$ cat config.mk
export PLATFORM = ihp-sg13g2
export DESIGN_NAME = ultrasensor_multi_ctrl
export DESIGN_NICKNAME = d
export VERILOG_FILES = /design/src/rtl/ultrasensor_multi_ctrl.sv
export SDC_FILE = /design/constraint.sdc
export NUM_CORES = 1
export LEC_CHECK = 0
export BUFFER_PORTS_ARGS = -buffer_cell sg13g2_buf_2
export CAP_MARGIN = 25
export CORE_ASPECT_RATIO = 0.9
export CORE_UTILIZATION = 52
export CTS_CLUSTER_DIAMETER = 60
export DETAILED_ROUTE_END_ITERATION = 6
export PLACE_DENSITY = 0.78
export SYNTH_ARGS = -nofsm -noshare
export SYNTH_HDL_FRONTEND = slang
export SYNTH_SLANG_ARGS = --single-unit
$ cat constraint.sdc
create_clock -name clk -period 3.04 [get_ports clk]
set_clock_uncertainty 0.05 [all_clocks]
set_input_delay 0.152 -clock clk [delete_from_list [all_inputs] [get_ports clk]]
set_output_delay 0.152 -clock clk [all_outputs]
set_load 0.01 [all_outputs]
$ cat src/rtl/ultrasensor_multi_ctrl.sv
// Round-robin ultrasonic ranging controller: triggers one sensor per period and stores its echo width.
// Optional macro US_AVG2_EN: stored widths become the running average of the previous and latest sample.
module ultrasensor_multi_ctrl #(
  parameter int N_CH          = 4,
  parameter int CNT_W         = 23,
  parameter int TRIG_CYCLES   = 1000,
  parameter int MAX_CYCLES    = 1156852,
  parameter int PERIOD_CYCLES = 6000000,
  localparam int AW           = (N_CH > 1) ? $clog2(N_CH) : 1
) (
  input  logic                  clk,
  input  logic                  reset,
  input  logic                  control,
  input  logic [N_CH-1:0]       ch_en,
  input  logic [N_CH-1:0]       echo,
  output logic [N_CH-1:0]       trigger,
  output logic [N_CH*CNT_W-1:0] s_echo,
  output logic [N_CH-1:0]       s_valid,
  output logic [N_CH-1:0]       timeout,
  output logic [AW-1:0]         active_ch
);

  typedef enum logic [2:0] {IDLE, TRIG, WAIT_RISE, MEASURE, HOLDOFF} state_t;

  localparam logic [CNT_W-1:0] TRIG_LAST = CNT_W'(TRIG_CYCLES - 1);
  localparam logic [CNT_W-1:0] MAX_C     = CNT_W'(MAX_CYCLES);
  localparam logic [CNT_W-1:0] PER_LAST  = CNT_W'(PERIOD_CYCLES - 1);

  state_t                       state;
  logic [N_CH-1:0]              echo_meta;
  logic [N_CH-1:0]              echo_sync;
  logic [CNT_W-1:0]             cnt;
  logic [CNT_W-1:0]             pcnt;
  logic [N_CH-1:0][CNT_W-1:0]   echo_r;
  logic [CNT_W-1:0]             meas_val;
  logic [AW-1:0]                next_ch;
  logic                         echo_now;

  // First enabled channel found scanning upward from cur+first, wrapping at N_CH.
  function automatic logic [AW-1:0] pick(input logic [AW-1:0] cur, input int unsigned first,
                                         input logic [N_CH-1:0] mask);
    int unsigned     idx;
    logic [N_CH-1:0] sh;
    pick = cur;
    for (int unsigned i = 0; i < N_CH; i++) begin
      idx = (32'(cur) + first + N_CH - 1 - i) % N_CH;
      sh  = mask >> idx;
      if (sh[0]) pick = idx[AW-1:0];
    end
  endfunction

  always_ff @(posedge clk or posedge reset) begin
    if (reset) begin
      echo_meta <= '0;
      echo_sync <= '0;
    end else begin
      echo_meta <= echo;
      echo_sync <= echo_meta;
    end
  end

  assign echo_now = echo_sync[active_ch];
  assign next_ch  = pick(active_ch, (state == HOLDOFF) ? 1 : 0, ch_en);
  assign s_echo   = echo_r;

`ifdef US_AVG2_EN
  logic [N_CH-1:0] hist;
  logic [CNT_W:0]  sum;
  always_comb begin
    sum      = {1'b0, echo_r[active_ch]} + {1'b0, cnt};
    meas_val = hist[active_ch] ? sum[CNT_W:1] : cnt;
  end
`else
  assign meas_val = cnt;
`endif

  always_ff @(posedge clk or posedge reset) begin
    if (reset) begin
      state     <= IDLE;
      trigger   <= '0;
      echo_r    <= '0;
      s_valid   <= '0;
      timeout   <= '0;
      active_ch <= '0;
      cnt       <= '0;
      pcnt      <= '0;
`ifdef US_AVG2_EN
      hist      <= '0;
`endif
    end else begin
      s_valid <= '0;
      if (!control) begin
        state   <= IDLE;
        trigger <= '0;
        cnt     <= '0;
        pcnt    <= '0;
      end else begin
        // Period counter runs from trigger rise and saturates rather than wrapping.
        if (state != IDLE && pcnt != '1) pcnt <= pcnt + 1'b1;
        case (state)
          IDLE: begin
            if (|ch_en) begin
              active_ch <= next_ch;
              trigger   <= N_CH'(1) << next_ch;
              cnt       <= '0;
              pcnt      <= '0;
              state     <= TRIG;
            end
          end
          TRIG: begin
            if (cnt == TRIG_LAST) begin
              trigger <= '0;
              cnt     <= '0;
              state   <= WAIT_RISE;
            end else begin
              cnt <= cnt + 1'b1;
            end
          end
          WAIT_RISE: begin
            if (echo_now) begin
              // The rising cycle is itself one cycle of echo width.
              cnt   <= CNT_W'(1);
              state <= MEASURE;
            end else if (cnt >= MAX_C - 1'b1) begin
              echo_r[active_ch]  <= MAX_C;
              timeout[active_ch] <= 1'b1;
              s_valid[active_ch] <= 1'b1;
`ifdef US_AVG2_EN
              hist[active_ch]    <= 1'b0;
`endif
              state <= HOLDOFF;
            end else begin
              cnt <= cnt + 1'b1;
            end
          end
          MEASURE: begin
            if (!echo_now) begin
              echo_r[active_ch]  <= meas_val;
              timeout[active_ch] <= 1'b0;
              s_valid[active_ch] <= 1'b1;
`ifdef US_AVG2_EN
              hist[active_ch]    <= 1'b1;
`endif
              state <= HOLDOFF;
            end else if (cnt >= MAX_C) begin
              echo_r[active_ch]  <= MAX_C;
              timeout[active_ch] <= 1'b1;
              s_valid[active_ch] <= 1'b1;
`ifdef US_AVG2_EN
              hist[active_ch]    <= 1'b0;
`endif
              state <= HOLDOFF;
            end else begin
              cnt <= cnt + 1'b1;
            end
          end
          HOLDOFF: begin
            if (pcnt >= PER_LAST) begin
              if (|ch_en) begin
                active_ch <= next_ch;
                trigger   <= N_CH'(1) << next_ch;
                cnt       <= '0;
                pcnt      <= '0;
                state     <= TRIG;
              end else begin
                state <= IDLE;
              end
            end
          end
          default: state <= IDLE;
        endcase
      end
    end
  end

endmodule

$ cat ihp-sg13g2_excerpts/config.mk
# From ihp-sg13g2/config.mk (excerpt)
# A value set with ?= is a default, which the design's own settings replace.
export DONT_USE_CELLS += \
sg13g2_lgcp_1 \
sg13g2_sighold \
sg13g2_slgcp_1 \
sg13g2_dfrbp_2
export IO_PLACER_V ?= Metal2
export IO_PLACER_H ?= Metal3
export CORE_MARGIN ?= 17.5
export PLACE_DENSITY ?= 0.65
export MIN_ROUTING_LAYER    ?= Metal2
export MAX_ROUTING_LAYER    ?= Metal5
$ cat ihp-sg13g2_excerpts/tech.lef
# From ihp-sg13g2/lef/sg13g2_tech.lef (excerpt)
LAYER Metal1
  TYPE ROUTING ;
  DIRECTION HORIZONTAL ;
  PITCH 0.42 ;
  WIDTH 0.16 ;
END Metal1
LAYER Metal2
  TYPE ROUTING ;
  DIRECTION VERTICAL ;
  PITCH 0.48 ;
  WIDTH 0.20 ;
END Metal2
LAYER Metal3
  TYPE ROUTING ;
  DIRECTION HORIZONTAL ;
  PITCH 0.42 ;
  WIDTH 0.20 ;
END Metal3
LAYER Metal4
  TYPE ROUTING ;
  DIRECTION VERTICAL ;
  PITCH 0.48 ;
  WIDTH 0.20 ;
END Metal4
LAYER Metal5
  TYPE ROUTING ;
  DIRECTION HORIZONTAL ;
  PITCH 0.42 ;
  WIDTH 0.20 ;
END Metal5
# From ihp-sg13g2/lef/sg13g2_stdcell.lef (excerpt)
SITE CoreSite
  CLASS CORE ;
  SIZE 0.48 BY 3.78 ;
END CoreSite
$ cat ihp-sg13g2_excerpts/setRC.tcl
# From ihp-sg13g2/setRC.tcl (excerpt)
# kohm/um and pF/um, for estimates until the routed wires are extracted.
set_layer_rc -layer Metal2 -resistance 2.53519E-03 -capacitance 1.69121E-04
set_layer_rc -layer Metal3 -resistance 1.54329E-03 -capacitance 1.82832E-04
set_layer_rc -layer Metal4 -resistance 6.31424E-04 -capacitance 1.66454E-04
set_layer_rc -layer Metal5 -resistance 6.84051E-04 -capacitance 8.57431E-05
set_wire_rc -signal -resistance 2.07259E-03 -capacitance 1.73072E-04
set_wire_rc -clock -resistance 2.48603E-03 -capacitance 1.44812E-04
$ cat ihp-sg13g2_excerpts/cells.lib
/* Excerpt of the cell library that the flow read, with its values unchanged. It holds, for a
   selection of cell families, the type with the most instances after synthesis of the first run.
   Some cells of the worst setup path after layout of the first run are included. Some of that
   path's arcs have their delay table, with only the index points near the path's slews and loads.
   Where several tables fit an arc's edges, the slowest sets its delay; tables that set no delay on
   this path are left out. Further tables are examples, with their first few index points only.
   Everything else is left out. */
/* ihp-sg13g2/lib/sg13g2_stdcell_typ_1p20V_25C.lib */
library (sg13g2_stdcell_typ_1p20V_25C) {
  delay_model : table_lookup;
  capacitive_load_unit (1,pf);
  leakage_power_unit : "1pW";
  time_unit : "1ns";
  voltage_unit : "1V";
  nom_temperature : 25;
  nom_voltage : 1.2;
  operating_conditions (sg13g2_stdcell_typ_1p20V_25C) {
    process : 1;
    temperature : 25;
    voltage : 1.2;
  }
  lu_table_template (TIMING_DELAY_7x7ds1) {
    variable_1 : input_net_transition;
    variable_2 : total_output_net_capacitance;
  }
  power_lut_template (passive_POWER_7x1ds1) {
    variable_1 : input_transition_time;
  }
  cell (sg13g2_a21o_1) {
    area : 12.7008;
    pin (X) {
      direction : "output";
      function : "((A1*A2)+B1)";
      max_capacitance : 0.3;
      timing () {
        related_pin : "A1";
        timing_sense : positive_unate;
        timing_type : combinational;
        when : "!B1";
        cell_rise (TIMING_DELAY_7x7ds1) {
          index_1 ("0.0966, 0.174, 0.3294");
          index_2 ("0.001, 0.0234, 0.039");
          values ( \
            "0.116643, 0.187459, 0.231451", \
            "0.142067, 0.214006, 0.258032", \
            "0.179515, 0.252822, 0.297045" \
          );
        }
      }
    }
    pin (A1) {
      direction : "input";
      capacitance : 0.00271758;
    }
    pin (A2) {
      direction : "input";
      capacitance : 0.00280734;
    }
    pin (B1) {
      direction : "input";
      capacitance : 0.00263163;
    }
  }
  cell (sg13g2_dfrbpq_1) {
    area : 48.9888;
    cell_leakage_power : 510.516;
    pin (Q) {
      direction : "output";
      function : "IQ";
      max_capacitance : 0.3;
      timing () {
        related_pin : "CLK";
        timing_sense : non_unate;
        timing_type : rising_edge;
        cell_rise (TIMING_DELAY_7x7ds1) {
          index_1 ("0.0186, 0.0966, 0.174");
          index_2 ("0.0234, 0.039, 0.0648");
          values ( \
            "0.221556, 0.264872, 0.336742", \
            "0.259702, 0.303134, 0.374646", \
            "0.28525, 0.328671, 0.400172" \
          );
        }
      }
    }
    pin (CLK) {
      direction : "input";
      capacitance : 0.00276968;
      internal_power () {
        rise_power (passive_POWER_7x1ds1) {
          index_1 ("0.0186, 0.0966, 0.174");
          values ( \
            "0.0110468, 0.0106605, 0.0106869" \
          );
        }
      }
    }
    pin (D) {
      direction : "input";
      capacitance : 0.00141962;
    }
    pin (RESET_B) {
      direction : "input";
      capacitance : 0.00508666;
    }
    ff (IQ,IQN) {
      clear : "RESET_B'";
      clocked_on : "CLK";
      next_state : "D";
    }
  }
  cell (sg13g2_nand2_1) {
    area : 7.2576;
    cell_leakage_power : 81.2456;
    pin (Y) {
      direction : "output";
      function : "!(A*B)";
      max_capacitance : 0.3;
    }
    pin (A) {
      direction : "input";
      capacitance : 0.00288593;
    }
    pin (B) {
      direction : "input";
      capacitance : 0.00297812;
    }
  }
  cell (sg13g2_nand4_1) {
    area : 10.8864;
    pin (Y) {
      direction : "output";
      function : "!(A*B*C*D)";
      max_capacitance : 0.3;
      timing () {
        related_pin : "D";
        timing_sense : negative_unate;
        timing_type : combinational;
        cell_fall (TIMING_DELAY_7x7ds1) {
          index_1 ("0.174, 0.3294, 0.6408");
          index_2 ("0.001, 0.0234");
          values ( \
            "0.1265, 0.313436", \
            "0.15249, 0.354015", \
            "0.187634, 0.422377" \
          );
        }
      }
    }
    pin (A) {
      direction : "input";
      capacitance : 0.00287103;
    }
    pin (B) {
      direction : "input";
      capacitance : 0.00301034;
    }
    pin (C) {
      direction : "input";
      capacitance : 0.00302907;
    }
    pin (D) {
      direction : "input";
      capacitance : 0.00299934;
    }
  }
  cell (sg13g2_nor2_1) {
    area : 7.2576;
    pin (Y) {
      direction : "output";
      function : "!(A+B)";
      max_capacitance : 0.3;
      timing () {
        related_pin : "B";
        timing_sense : negative_unate;
        timing_type : combinational;
        cell_rise (TIMING_DELAY_7x7ds1) {
          index_1 ("0.174, 0.3294, 0.6408");
          index_2 ("0.001, 0.0234");
          values ( \
            "0.0706742, 0.236449", \
            "0.0875366, 0.294866", \
            "0.110238, 0.382659" \
          );
        }
      }
    }
    pin (A) {
      direction : "input";
      capacitance : 0.00304068;
    }
    pin (B) {
      direction : "input";
      capacitance : 0.00291906;
    }
  }
  cell (sg13g2_o21ai_1) {
    area : 9.072;
    cell_leakage_power : 126.64;
    pin (Y) {
      direction : "output";
      function : "!((A1+A2)*B1)";
      max_capacitance : 0.3;
      timing () {
        related_pin : "A1";
        timing_sense : negative_unate;
        timing_type : combinational;
        cell_rise (TIMING_DELAY_7x7ds1) {
          index_1 ("0.0186, 0.0966, 0.174, 0.3294");
          index_2 ("0.001, 0.0234");
          values ( \
            "0.0668415, 0.223627", \
            "0.0953483, 0.256032", \
            "0.113884, 0.283765", \
            "0.14018, 0.334521" \
          );
        }
      }
    }
    pin (A1) {
      direction : "input";
      capacitance : 0.00337155;
    }
    pin (A2) {
      direction : "input";
      capacitance : 0.0033406;
    }
    pin (B1) {
      direction : "input";
      capacitance : 0.00320963;
    }
  }
}
# Word level (Yosys, flattened, before mapping)
# Cells that the tools add are included.
[word_totals] output_inout_bits=106 register_bits=163 wordCells=129
[classes] n_lt_le_gt_ge=5 eq_ne=20 n_bitwise=6 reduce_logical=12 muxes=60 add_sub_neg=8 n_shift=5
[op_table] op="two-way mux 92 bit" n=4
[op_table] op="two-way mux 23 bit" n=13
[op_table] op="one-hot mux 92 bit (2 select lines)" n=1
[op_table] op="one-hot mux 23 bit (5 select lines)" n=1
[op_table] op="bitwise mux 92 bit" n=1
[op_table] op="two-way mux 4 bit" n=13
[op_table] op="AND 48 bit" n=1
[op_table] op="NOT 48 bit" n=1
[op_table] op="adder 23 x 1 -> 23 bit, second input constant" n=2
[op_table] op="demux 23 bit (select 2 bit)" n=1
[op_table] op=">= comparator 23 x 21 -> 1 bit, second input constant" n=2
[op_table] op="one-hot mux 23 bit (2 select lines)" n=1
[op_table] op="bitwise OR 44 bit" n=1
[op_table] op="two-way mux 3 bit" n=8
[op_table] op="equality test 23 x 10 -> 1 bit, second input constant" n=1
[op_table] op=">= comparator 23 bit, second input constant" n=1
[op_table] op="!= test 23 bit, second input constant" n=1
[op_table] op="one-hot mux 4 bit (2 select lines)" n=2
[op_table] op="right shift 4 x 2 -> 1 bit" n=4
[op_table] op="!= test 3 bit, second input constant" n=5
[op_table] op="one-hot mux 3 bit (5 select lines)" n=1
[op_table] op="AND reduction 5 bit" n=3
[op_table] op="two-way mux 2 bit" n=6
[op_table] op="!= test 4 bit, second input constant" n=3
[op_table] op="29 further kinds" n=39

# Longest topological paths before layout
# Gate-level depths: netlist of the first run.
[logic_depth] word_depth=15 ltp_mapped=11

# Worst setup path after synthesis of the first run
# Ideal clock, no wire load.
[synth_timing] path_kind="register -> register" from="reg active_ch[0]" to="reg timeout[3]" setup_ns=0.130 path_stages_with_launch=12 arrival_ns=1.506 t_required_ns=2.860 n_path_buf=5 setup_slack_ns=1.354 cell_sequence="dfrbpq_1 > buf_1 > mux4_1 > nand2_1 > nand3_1 > buf_1 > a221oi_1 > nand3_1 > buf_2 > buf_4 > buf_4 > o21ai_1"
[synth_via] elab_chain_len=8 elab_cells_between_ends=18
[synth_rtl] item="start, declared" line_no="20" text="output logic [AW-1:0] active_ch"
[synth_rtl] item="start signal, assigned" line_no="103" text="active_ch <= next_ch;"
[synth_rtl] item="start signal, assigned" line_no="160" text="active_ch <= next_ch;"
[synth_rtl] item="< comparator 2 x 3 -> 1 bit (implied by the code) / >= comparator 2 x 1 -> 1 bit (equally long branches)" line_no="126, 139, 147"
[synth_rtl] item="logical AND 1 bit (implied by the code)" line_no="126, 139, 147"
[synth_rtl] item="two-way mux 1 bit (implied by the code)" line_no="126, 139, 147"
[synth_rtl] item="demux 1 bit (select 2 bit)" line_no="126, 139, 147"
[synth_rtl] item="bitwise OR 4 bit (no line) / NOT 4 bit (equally long branches)"
[synth_rtl] item="two-way mux 4 bit (tied with other cells)" line_no="145" text="end else if (cnt >= MAX_C) begin"
[synth_rtl] item="two-way mux 4 bit, on equally long branches" line_no="137, 120"
[synth_rtl] item="one-hot mux 4 bit (2 select lines)" line_no="100" text="case (state)"
[synth_rtl] item="end signal, assigned by index" line_no="126" text="timeout[active_ch] <= 1'b1;"
[synth_rtl] item="end signal, assigned by index" line_no="139" text="timeout[active_ch] <= 1'b0;"
[synth_rtl] item="end signal, assigned by index" line_no="147" text="timeout[active_ch] <= 1'b1;"
[synth_rtl] item="end, declared" line_no="19" text="output logic [N_CH-1:0] timeout,"
# Several ways; a longest one is shown, not always the timed one. The select of a mux whose other input is x is not followed.
# A chain may end at the register's enable or synchronous reset.

# Worst setup path in the final report of the first run
[layout_timing] from="reg cnt[7]" to="reg echo_r (netlist bit s_echo[35])"
[layout_via] elab_chain_len=3 elab_cells_between_ends=5
[layout_rtl] item="start, declared" line_no="32" text="logic [CNT_W-1:0] cnt;"
[layout_rtl] item="start signal, assigned" line_no="116" text="cnt <= cnt + 1'b1;"
[layout_rtl] item="start signal, assigned" line_no="133" text="cnt <= cnt + 1'b1;"
[layout_rtl] item="start signal, assigned" line_no="154" text="cnt <= cnt + 1'b1;"
[layout_rtl] item=">= comparator 23 x 21 -> 1 bit, on equally long branches" line_no="145, 124"
[layout_rtl] item="!= test 3 bit (no line) / != test 2 bit (equally long branches)"
[layout_rtl] item="AND reduction 5 bit (no line) (*)"
[layout_rtl] item="end signal, assigned by index" line_no="138" text="echo_r[active_ch] <= meas_val;"
[layout_rtl] item="end, declared" line_no="34" text="logic [N_CH-1:0][CNT_W-1:0] echo_r;"
# Mark *: on every way between the ends. The rest lies on a longest branch, timed or not.

# The excerpt's cells in the synthesized netlist of the first run
[synth_cells_by_type] cell_type="nand2_1" n=178 total_area_um2=1291.9
[synth_cells_by_type] cell_type="dfrbpq_1" n=163 total_area_um2=7985.2
[synth_cells_by_type] cell_type="o21ai_1" n=145 total_area_um2=1315.4
[synth_cells_by_type] cell_type="nor2_1" n=67 total_area_um2=486.3
[synth_cells_by_type] cell_type="nand4_1" n=14 total_area_um2=152.4
[synth_cells_by_type] cell_type="a21o_1" n=10 total_area_um2=127.0
[synth_cells_by_type] cell_type="other types (28)" n=339 total_area_um2=3312.9
[synth_cells_by_type] cell_type="all cells" n=916 total_area_um2=14671.0

# Cell delays on the worst setup path of the routed design of the first run
# Extracted parasitics: loads include the wires, and delays are computed at the effective capacitance, not at the whole load.
[layout_path_start] path_kind="register -> register" launch_clk_at_ns=0.3684
[layout_arcs] cell_type="dfrbpq_1" arc="CLK -> Q" edges="rise -> rise" input_wire_delay_ns=0.0000 in_slew_ns=0.0241 output_load_pF=0.0478 cell_delay_ns=0.2916 out_arrival_ns=0.6600
[layout_arcs] cell_type="nand4_1" arc="D -> Y" edges="rise -> fall" input_wire_delay_ns=0.0004 in_slew_ns=0.1982 output_load_pF=0.0223 cell_delay_ns=0.3103 out_arrival_ns=0.9707
[layout_arcs] cell_type="nor2_1" arc="B -> Y" edges="fall -> rise" input_wire_delay_ns=0.0003 in_slew_ns=0.2751 output_load_pF=0.0114 cell_delay_ns=0.1707 out_arrival_ns=1.1417
[layout_arcs] cell_type="a21o_1" arc="A1 -> X" edges="rise -> rise" input_wire_delay_ns=0.0001 in_slew_ns=0.1474 output_load_pF=0.0055 cell_delay_ns=0.1477 out_arrival_ns=1.2896
[layout_arcs] cell_type="a22oi_1" arc="B2 -> Y" edges="rise -> fall" input_wire_delay_ns=0.0000 in_slew_ns=0.0397 output_load_pF=0.0116 cell_delay_ns=0.0878 out_arrival_ns=1.3775
[layout_arcs] cell_type="a221oi_1" arc="B1 -> Y" edges="fall -> rise" input_wire_delay_ns=0.0001 in_slew_ns=0.0926 output_load_pF=0.0214 cell_delay_ns=0.3063 out_arrival_ns=1.6838
[layout_arcs] cell_type="nand3_1" arc="C -> Y" edges="rise -> fall" input_wire_delay_ns=0.0003 in_slew_ns=0.3220 output_load_pF=0.0398 cell_delay_ns=0.3968 out_arrival_ns=2.0810
[layout_arcs] cell_type="buf_1" arc="A -> X" edges="fall -> fall" input_wire_delay_ns=0.0017 in_slew_ns=0.3540 output_load_pF=0.0284 cell_delay_ns=0.2091 out_arrival_ns=2.2918
[layout_arcs] cell_type="buf_1" arc="A -> X" edges="fall -> fall" input_wire_delay_ns=0.0003 in_slew_ns=0.0974 output_load_pF=0.0318 cell_delay_ns=0.1609 out_arrival_ns=2.4530
[layout_arcs] cell_type="o21ai_1" arc="A1 -> Y" edges="fall -> rise" input_wire_delay_ns=0.0004 in_slew_ns=0.1043 output_load_pF=0.0037 cell_delay_ns=0.1164 out_arrival_ns=2.5698
[layout_path_end] arrival_ns=2.5698 t_required_ns=3.2229 setup_slack_ns=0.6532

==> results of run 1 <==
## cell type report
type	instances	area share, %
inverter	28	0.889
timing repair buffer	230	11.1
sequential	163	46.0
multi-input combinational	639	33.2
clock buffer	49	8.67
clock inverter	3	0.0942
## sequential cells by signal, indices dropped and copies added, names as in the netlist, 4 cells and up
signal     count
cnt           23
echo_meta      4
echo_sync      4
pcnt          23
s_echo        92
s_valid        4
timeout        4
trigger        4
## critical path: stages, from the launching register on
cell      delay (ns)
dfrbpq_1        0.29
nand4_1         0.31
nor2_1          0.17
a21o_1          0.15
a22oi_1         0.09
a221oi_1        0.31
nand3_1         0.40
buf_1           0.21
buf_1           0.16
o21ai_1         0.12
## what timing repair did
item | CTS | global route
endpoints found under the hold margin | 6 | 0
resized for setup | 0 | 0
hold buffers | 5 | 0
## power by group through the flow
stage	logic (uW)	registers (uW)	clock network (uW)
after global routing	1300	3600	2370
after floorplan	663	3610	0
after detailed placement	1160	3590	0
after global placement	1140	3590	0
final	1180	3570	2270
after CTS	1180	3570	2270
## cell families after synthesis
group,after synthesis,synth area share (%)
mux,5,0.754
buf+inv,114,6.38
xor+xnor,21,2.08
simple gates,388,22.0
compound gates,225,14.4
flops,163,54.4
## stage by stage
stage	cell area (sq um)	util [%]	total power, uW	cells
2_1_floorplan	14700	-	4270	916
3_3_place_gp	15700	57.5	4730	1055
4_1_cts	17300	63.3	7020	1112
5_1_grt	17300	63.3	7270	1112
3_5_place_dp	15700	57.5	4750	1055
6_report	17300	63.3	7020	1112
## path summary, 6_finish.rpt
kind / start / endpoint / slack [ns] / cells past startpoint
max in group asynchronous: reset / s_echo[34]$_DFFE_PP0P_ / 1.62 / 7
worst max register to register: cnt[7]$_DFFE_PP0P_ / s_echo[35]$_DFFE_PP0P_ / 0.65 / 9
min in group asynchronous: reset / cnt[5]$_DFFE_PP0P_ / 0.39 / 3
worst min register to register: echo_meta[1]$_DFF_PP0_ / echo_sync[1]$_DFF_PP0_ / 0.14 / 0
worst max-delay path: cnt[7]$_DFFE_PP0P_ / s_echo[35]$_DFFE_PP0P_ / 0.65 / 9
worst min-delay path: control / state[0]$_DFFE_PP0P_ / 0.12 / 4
## routing by layer
| layer | GRT usage, % | vias to the layer above | part of all wire [%] |
|---|---|---|---|
| Metal1 | - | 3607 | - |
| Metal2 | 25.8 | 3321 | 51 |
| Metal3 | 15.8 | 213 | 44 |
| Metal4 | 0.0661 | 4 | 4.6 |
| Metal5 | 0 | - | 0.073 |
## placed cells by master (no fill, tap or decap), drive strengths merged
cell type      n
a22oi          6
nor2          68
and4           4
nor2b          5
dlygate4sd3    5
xor2          12
or2           12
xnor2          9
mux4           1
and2          14
nand3         38
inv           31
a21o          10
nand4         14
a221oi         4
o21ai        145
nand2        179
a21oi         60
or4            5
or3            3
nor3          18
dfrbpq       163
buf          274
nand3b         7
mux2           4
nand2b        11
and3           3
nor4           7
==> flow_metrics.tcl, run 1 <==
set metrics [dict create \
    netlist_area_sq_um 14700 \
    synth.most_common_cell "nand2_1" \
    pwr-share-comb_pct 16.8 \
    period_needed_ns 2.39 \
    ff_latch_area_sq_um 7990 \
    drtAntennaViolNets 0 \
    multi_input_area_sq_um 5750 \
    drtIter0Drc 494 \
    violations "fanout limit" \
    initial_core_util_pct 53.6 \
    grt_max_degree 17 \
    whs_ns 0.119 \
    clock_latency_ns 0.37 \
    seq_area_frac_synth_pct 54.4 \
    worst_pin_slew_ns 0.420 \
    io_pins 117 \
    setup_viol 0 \
    n_tap_cell 0 \
    numCtsBuffers 49 \
    rsz0062_at_grt "no" \
    status "finished with violations" \
    clkTransAtPathRegs_ns 0.02 \
    cts_tree "done" \
    yosys.area.top_type "dfrbpq_1" \
    drv_fanout 1 \
    ys_seq_elements 163 \
    areaGrowthSynthToFinish_pct 18.2 \
    fin_setup_tns_ns 0 \
    p_seq_share_pct 50.9 \
    ys_warn_count 1 \
    routabilityCongestion 0.497 \
    viasPerCell 6.43 \
    cp-start-kind "flip-flop" \
    place_ws_ns 0.773 \
    dr.pass1.iters 5 \
    maxSlewHeadroom_pct 83.3 \
    vias 7145 \
    antenna_found_initial 0 \
    switching_share_pct 22.7 \
    critPathCaptureType "flip-flop" \
    grt_overflow 0 \
    min_period_over_period_pct 78.5 \
    synth_area_leaders "dfrbpq_1 (54%), o21ai_1 (9.0%), nand2_1 (8.8%), a21oi_1 (3.7%), nor2_1 (3.3%)" \
    synth_area_per_cell_sq_um 16.0 \
    grt_pass1_vias 7077 \
    fillers 1345 \
    p_int_uw 5420 \
    clock_sinks 163 \
    die_h_um 194 \
    die_area_sq_um 41200 \
    die_w_um 212 \
    grt_pass1_wl_um 48300 \
    maxCapViolations 0 \
    synth_cell_types 34 \
    coreArea_sq_um 27400 \
    io_buffers 116 \
    crit_fanout 8 \
    ys_top_cells_by_count "nand2_1 (178), dfrbpq_1 (163), o21ai_1 (145), nor2_1 (67), a21oi_1 (60)" \
    hold_path.class "primary input to flip-flop" \
    dp_hpwl_um 23400 \
    routed_wirelength_um 31400 \
    routed-wl-metal4_um 1450 \
    crit_required_ns 3.22 \
    cts_setup_buffers 0 \
    max-vdd-ir-drop_mv 13.1 \
    final_max_slew_viol_count 0 \
    route.metal3.wl_um 13900 \
    row_count 41 \
    h-tree-depth 5 \
    clkPwrFrac_pct 32.3 \
    ys_dominant_reg_cell "dfrbpq_1" \
    syn_inst 916 \
    layout-drive-gt1-share_pct 15.4 \
    synth_top_cell_area_share_pct 54.4 \
    leakage_uw 0.747 \
    diodes 0 \
    track_usage_pct 10.1 \
    ctsLongestPathBuffers 3 \
    final-hold-violation-count 0 \
    wl_metal2_um 16100 \
    critPathArrivalTime_ns 2.57 \
    wl_per_cell_um 28.3 \
    final_nets 1122 \
    cts-root-buf "buf_8" \
    setup_slack_ns 0.653 \
    drc 0 \
    p_per_area_nw_per_um2 405 \
    synth_nets 927 \
    p_sw_uw 1600 \
    path_class "flip-flop to flip-flop" \
    clock.fmax_mhz 419 \
]
No activity file was read; power rests on OpenSTA's default activity.
==> run 2: changes to the inputs <==
Settings changed: ABC_AREA from default to 1, CORE_UTILIZATION 52 to 59, PLACE_DENSITY 0.78 to 0.83.
Clock period 3.04 ns to 2.5 ns, I/O delays scaled along.
==> run 2 against run 1 <==
The run still ends with fanout limit unresolved. Utilization is 7.3 points higher. Global-route usage increased by 1.8 points. Die area is 1.1% lower. Count of clock-buffer cells in the layout did not move. Worst hold slack gained 0.017 ns. Maximum frequency is 9.4% higher. First-iteration DRC count rose by 29%. Critical path depth increased by 4. Largest cell class unchanged.
==> flow_metrics.tcl, run 2 <==
set metrics [dict create \
    ff_latch_area_sq_um 7990 \
    clock_sinks 163 \
    n_tap_cell 0 \
    layout-drive-gt1-share_pct 14.5 \
    timing.rr.end "s_echo[53]$_DFFE_PP0P_" \
    wl_per_cell_um 25.9 \
    drtIter0Drc 637 \
    worstPathCellList "inv_1 > nor2_2 > a221oi_1 > o21ai_1 > nor2_1 > buf_1 > inv_2 > buf_4 > buf_1 > o21ai_1 > o21ai_1 > nand3_1 > nand2_1" \
    drc 0 \
    dp.cells 1346 \
    status "finished with violations" \
    min_period_over_period_pct 87.3 \
    synth_comb_area_leader "simple AND/OR/NAND/NOR gates" \
    areaGrowthSynthToFinish_pct 16.8 \
    cp.buffers_inverters 5 \
    synth_nets 1204 \
    cpMostUsedCell "o21ai_1" \
    maxCapViolations 0 \
    leakage_uw 0.615 \
    clock_latency_ns 0.37 \
    netlist_area_sq_um 16400 \
    final_common_cell "nand2_1" \
    routed_wirelength_um 36300 \
    synth_mux_area_share_pct 0 \
    ys_dominant_reg_cell "dfrbpq_1" \
    dr.pass1.iters 5 \
    fin_cells 1403 \
    synth_area_leaders "dfrbpq_1 (49%), nand2_1 (17%), nand3_1 (6.9%), o21ai_1 (5.7%), nor3_1 (3.7%)" \
    multi_input_area_sq_um 7250 \
    diodes 0 \
    rsz0062_at_grt "no" \
    final_cell_mix "nand2_1 (395), dfrbpq_1 (163), nand3_1 (125)" \
    cts-root-buf "buf_8" \
    worst_path_dominant_cell_family "buffers and inverters" \
    violations "fanout limit" \
    h-tree-depth 5 \
    fin_setup_tns_ns 0 \
    ys_top_cells_by_count "nand2_1 (395), dfrbpq_1 (163), nand3_1 (125), o21ai_1 (104), inv_1 (75)" \
    crit_required_ns 2.70 \
    r2r_cells 13 \
    crit_path_top_delay_cell "dfrbpq_1" \
    synth.most_common_cell "nand2_1" \
    clock.fmax_mhz 458 \
    whs_ns 0.136 \
    viasPerCell 6.27 \
    synth_area_per_cell_sq_um 13.8 \
    ys_warn_count 1 \
    ctsLongestPathBuffers 3 \
    vias 8794 \
    yosys.area_share.simple_pct 35.7 \
    drv_fanout 1 \
    grt_overflow 0 \
    seq_area_frac_synth_pct 48.6 \
    antenna_found_initial 0 \
    utilization_pct 70.6 \
    cpPeakStageDelay_ns 0.28 \
    cts_tree "done" \
    setup_viol 0 \
    path_class "flip-flop to flip-flop" \
    setup_slack_ns 0.318 \
    track_usage_pct 12.0 \
    critPathCaptureType "flip-flop" \
    r2r_setup_slack_ns 0.32 \
    cp-start-kind "flip-flop" \
    period_needed_ns 2.18 \
    critPathArrivalTime_ns 2.38 \
    place_ws_ns 0.370 \
    largest_reg_flops 92 \
    grt_pass1_vias 8553 \
    crit_fanout 8 \
    dp_hpwl_um 26900 \
    die_area_sq_um 40700 \
    die_h_um 193 \
    syn_inst 1193 \
    hold_path.class "primary input to asynchronous set/reset pin" \
    fillers 1299 \
    die_w_um 211 \
    initial_core_util_pct 60.5 \
    drtAntennaViolNets 0 \
    io_pins 117 \
    final_nets 1413 \
    numCtsBuffers 49 \
    yosys.area.top_type "dfrbpq_1" \
    io_buffers 116 \
    coreArea_sq_um 27200 \
    synth_xor_area_share_pct 0.442 \
    routabilityCongestion 0.506 \
    synth_compound_area_share_pct 8.06 \
    final_max_slew_viol_count 0 \
    grt_pass1_wl_um 56900 \
    synth_top_cell_area_share_pct 48.6 \
    r2r-start "active_ch[0]$_DFFE_PP0P_" \
    clkTransAtPathRegs_ns 0.03 \
    final-hold-violation-count 0 \
    grt_max_degree 17 \
    p_per_area_nw_per_um2 477 \
    synth_cell_types 31 \
    max-vdd-ir-drop_mv 14.3 \
    cts_resized 0 \
    ys_seq_elements 163 \
    maxSlewHeadroom_pct 84.3 \
    worst_pin_slew_ns 0.393 \
    row_count 41 \
    crit_cells 13 \
]
## run 2: cell type report
| class | count | area share, % |
|---|---|---|
| inverter | 82 | 2.42 |
| clock buffer | 49 | 7.85 |
| timing repair buffer | 232 | 10.2 |
| sequential | 163 | 41.7 |
| clock inverter | 3 | 0.0852 |
| multi-input combinational | 874 | 37.8 |
## run 2: layer usage
layer	wire length [um]	track usage (%)	up-vias
Metal4	1740	0.0669	11
Metal3	16900	19.7	345
Metal5	105	0	-
Metal2	17600	29.2	4014
Metal1	-	-	4424
## run 2: repair_timing
item	4_1_cts	5_1_grt
setup buffers	0	0
endpoints found under the hold margin	6	0
hold buffers	5	0
## run 2: power breakdown
group	switching (uW)	total, uW	internal [uW]
combinational	1340	2050	717
clock	852	2750	1900
sequential	245	4340	4090
## run 2: worst max path at each step
stage | slack, ns | start | end
global placement | 0.47 | active_ch[1]$_DFFE_PP0P_ | s_echo[83]$_DFFE_PP0P_
detailed placement | 0.37 | active_ch[1]$_DFFE_PP0P_ | s_echo[52]$_DFFE_PP0P_
finish | 0.32 | active_ch[0]$_DFFE_PP0P_ | s_echo[53]$_DFFE_PP0P_
floorplan | 0.70 | reset | active_ch[0]$_DFFE_PP0P_
global route | 0.08 | active_ch[0]$_DFFE_PP0P_ | s_echo[62]$_DFFE_PP0P_
CTS | 0.37 | active_ch[0]$_DFFE_PP0P_ | s_echo[53]$_DFFE_PP0P_
## run 2: kinds of logic (layout without fill, tap and decap cells)
logic type,Yosys count,count (layout)
flops,163,163
simple gates,728,728
buf+inv,156,366
compound gates,141,141
xor+xnor,5,5
## run 2: through the flow
step / power, uW / cell area, sq um
2_1_floorplan: 5680 / 16400
3_3_place_gp: 6300 / 17600
3_5_place_dp: 6370 / 17600
4_1_cts: 9140 / 19200
5_1_grt: 9550 / 19200
6_report: 9140 / 19200
## run 2: worst min-delay path: stages
cell	delay, ns
buf_2	0.06
inv_2	0.09
buf_1	0.16
==> run 3: changes to the inputs <==
Settings changed: CORE_UTILIZATION 59 to 60, CTS_BUF_LIST from default to sg13g2_buf_2, PLACE_DENSITY 0.83 to 0.84, REMOVE_ABC_BUFFERS from default to 1.
==> run 3 against run 2 <==
The flow still finishes with violations (fanout limit). Cell area is 5.4% lower. Critical path depth grew 6. Maximum frequency is 3.2% lower. Clock power decreased by 63%. Critical endpoint is now s_echo[69]$_DFFE_PP0P_.
==> flow_metrics.tcl, run 3 (synthesis gave the netlist of run 2 again) <==
set metrics [dict create \
    drc 0 \
    p_per_area_nw_per_um2 409 \
    dr.pass1.iters 5 \
    routabilityCongestion 0.536 \
    fin_cells 1407 \
    initial_core_util_pct 61.0 \
    drtAntennaViolNets 0 \
    layout-drive-gt1-share_pct 14.5 \
    ctsLongestPathBuffers 3 \
    areaGrowthSynthToFinish_pct 10.5 \
    largest_reg_flops 92 \
    rsz0062_at_grt "no" \
    cpMostUsedCell "nand2_1" \
    worst_path_dominant_cell_family "simple AND/OR/NAND/NOR gates" \
    hold_path.class "primary input to flip-flop" \
    dp.cells 1345 \
    final_nets 1417 \
    numCtsBuffers 49 \
    max-vdd-ir-drop_mv 13.6 \
    grt_max_degree 17 \
    drtIter0Drc 760 \
    cts-root-buf "buf_2" \
    clock.fmax_mhz 444 \
    final_cell_mix "nand2_1 (395), buf_2 (169), dfrbpq_1 (163)" \
    viasPerCell 6.35 \
    clkTransAtPathRegs_ns 0.06 \
    final_common_cell "nand2_1" \
    worstPathCellList "inv_2 > nand2_1 > nor3_1 > nand2_1 > nand2_1 > nand2_1 > nand2_1 > nand2_1 > nand2_1 > nand2_1 > nand2_2 > a21oi_2 > nor2_2 > buf_2 > nand2_1 > buf_1 > buf_1 > nand2_1 > nand2_1" \
    grt_overflow 0 \
    cts_tree "done" \
    io_buffers 116 \
    coreArea_sq_um 26900 \
    min_period_over_period_pct 90.1 \
    diodes 0 \
    setup_slack_ns 0.246 \
    grt_pass1_vias 8632 \
    row_count 41 \
    clock_sinks 163 \
    io_pins 117 \
    critPathCaptureType "flip-flop" \
    h-tree-depth 5 \
    cpPeakStageDelay_ns 0.21 \
    vias 8929 \
    dp_hpwl_um 28100 \
    final_area_sq_um 18100 \
    place_ws_ns 0.194 \
    period_needed_ns 2.25 \
    maxCapViolations 0 \
    cp-start-kind "flip-flop" \
    final_max_slew_viol_count 0 \
    die_area_sq_um 40200 \
    wl_per_cell_um 25.8 \
    worst_pin_slew_ns 0.314 \
    path_class "flip-flop to flip-flop" \
    fin_setup_tns_ns 0 \
    violations "fanout limit" \
    drv_fanout 1 \
    critPathArrivalTime_ns 2.53 \
    n_tap_cell 0 \
    routed_wirelength_um 36300 \
    cp.buffers_inverters 4 \
    placed_area_sq_um 17600 \
    antenna_found_initial 0 \
    maxSlewHeadroom_pct 87.5 \
    crit_required_ns 2.78 \
    leakage_uw 0.621 \
    status "finished with violations" \
    power_uw 7420 \
    grt_pass1_wl_um 56700 \
    track_usage_pct 11.9 \
    crit_path_top_delay_cell "dfrbpq_1" \
    crit_fanout 8 \
    setup_viol 0 \
    final-hold-violation-count 0 \
    clock_latency_ns 0.46 \
    die_h_um 192 \
    die_w_um 209 \
]
==> run 3: routing by layer <==
layer / global-route usage, % / vias to the layer above / wire (um)
Metal5: 0.120 / - / 144
Metal1: - / 4427 / -
Metal2: 29.5 / 4128 / 17700
Metal3: 19.1 / 361 / 16600
Metal4: 0.282 / 13 / 1840
==> run 3: power breakdown <==
group / internal [uW] / switching [uW] / total (uW)
logic: 736 / 1350 / 2090
registers: 4060 / 260 / 4320
clock network: 390 / 617 / 1010
==> run 3: timing repair <==
action | 4_1_cts | 5_1_grt
gates resized for setup | 0 | 0
hold buffers | 5 | 0
setup endpoints to repair | 0 | 9
setup buffers | 0 | 5
hold endpoints to repair | 12 | 0
==> run 3: final cells by class <==
cell class / instances / area [sq um]
clock inverters: 3 / 16.3
repair buffers: 236 / 1980
multi-input cells: 874 / 7250
clock buffers: 49 / 445
inverters: 82 / 463
flip-flops and latches: 163 / 7990
fillers: 1408 / 8790
==> run 3: path summary, 6_finish.rpt <==
check | end | slack [ns] | from | cells past startpoint
setup / recovery | s_echo[69]$_DFFE_PP0P_ | 0.25 | cnt[12]$_DFFE_PP0P_ | 19
hold / removal | echo_meta[3]$_DFF_PP0_ | 0.1 | echo[3] | 2
setup reg to reg | s_echo[69]$_DFFE_PP0P_ | 0.25 | cnt[12]$_DFFE_PP0P_ | 19
hold reg to reg | echo_sync[0]$_DFF_PP0_ | 0.12 | echo_meta[0]$_DFF_PP0_ | 0
max in group asynchronous | s_echo[14]$_DFFE_PP0P_ | 1.61 | reset | 5
min in group asynchronous | cnt[0]$_DFFE_PP0P_ | 0.24 | reset | 3
==> run 3: metrics by stage <==
stage | util, % | hold WS, ns
2_1_floorplan | - | 0.107
3_3_place_gp | 65.2 | 0.135
4_1_cts | 67.2 | 0.0539
3_5_place_dp | 65.2 | 0.134
6_report | 67.4 | 0.0967
5_1_grt | 67.4 | 0.0200
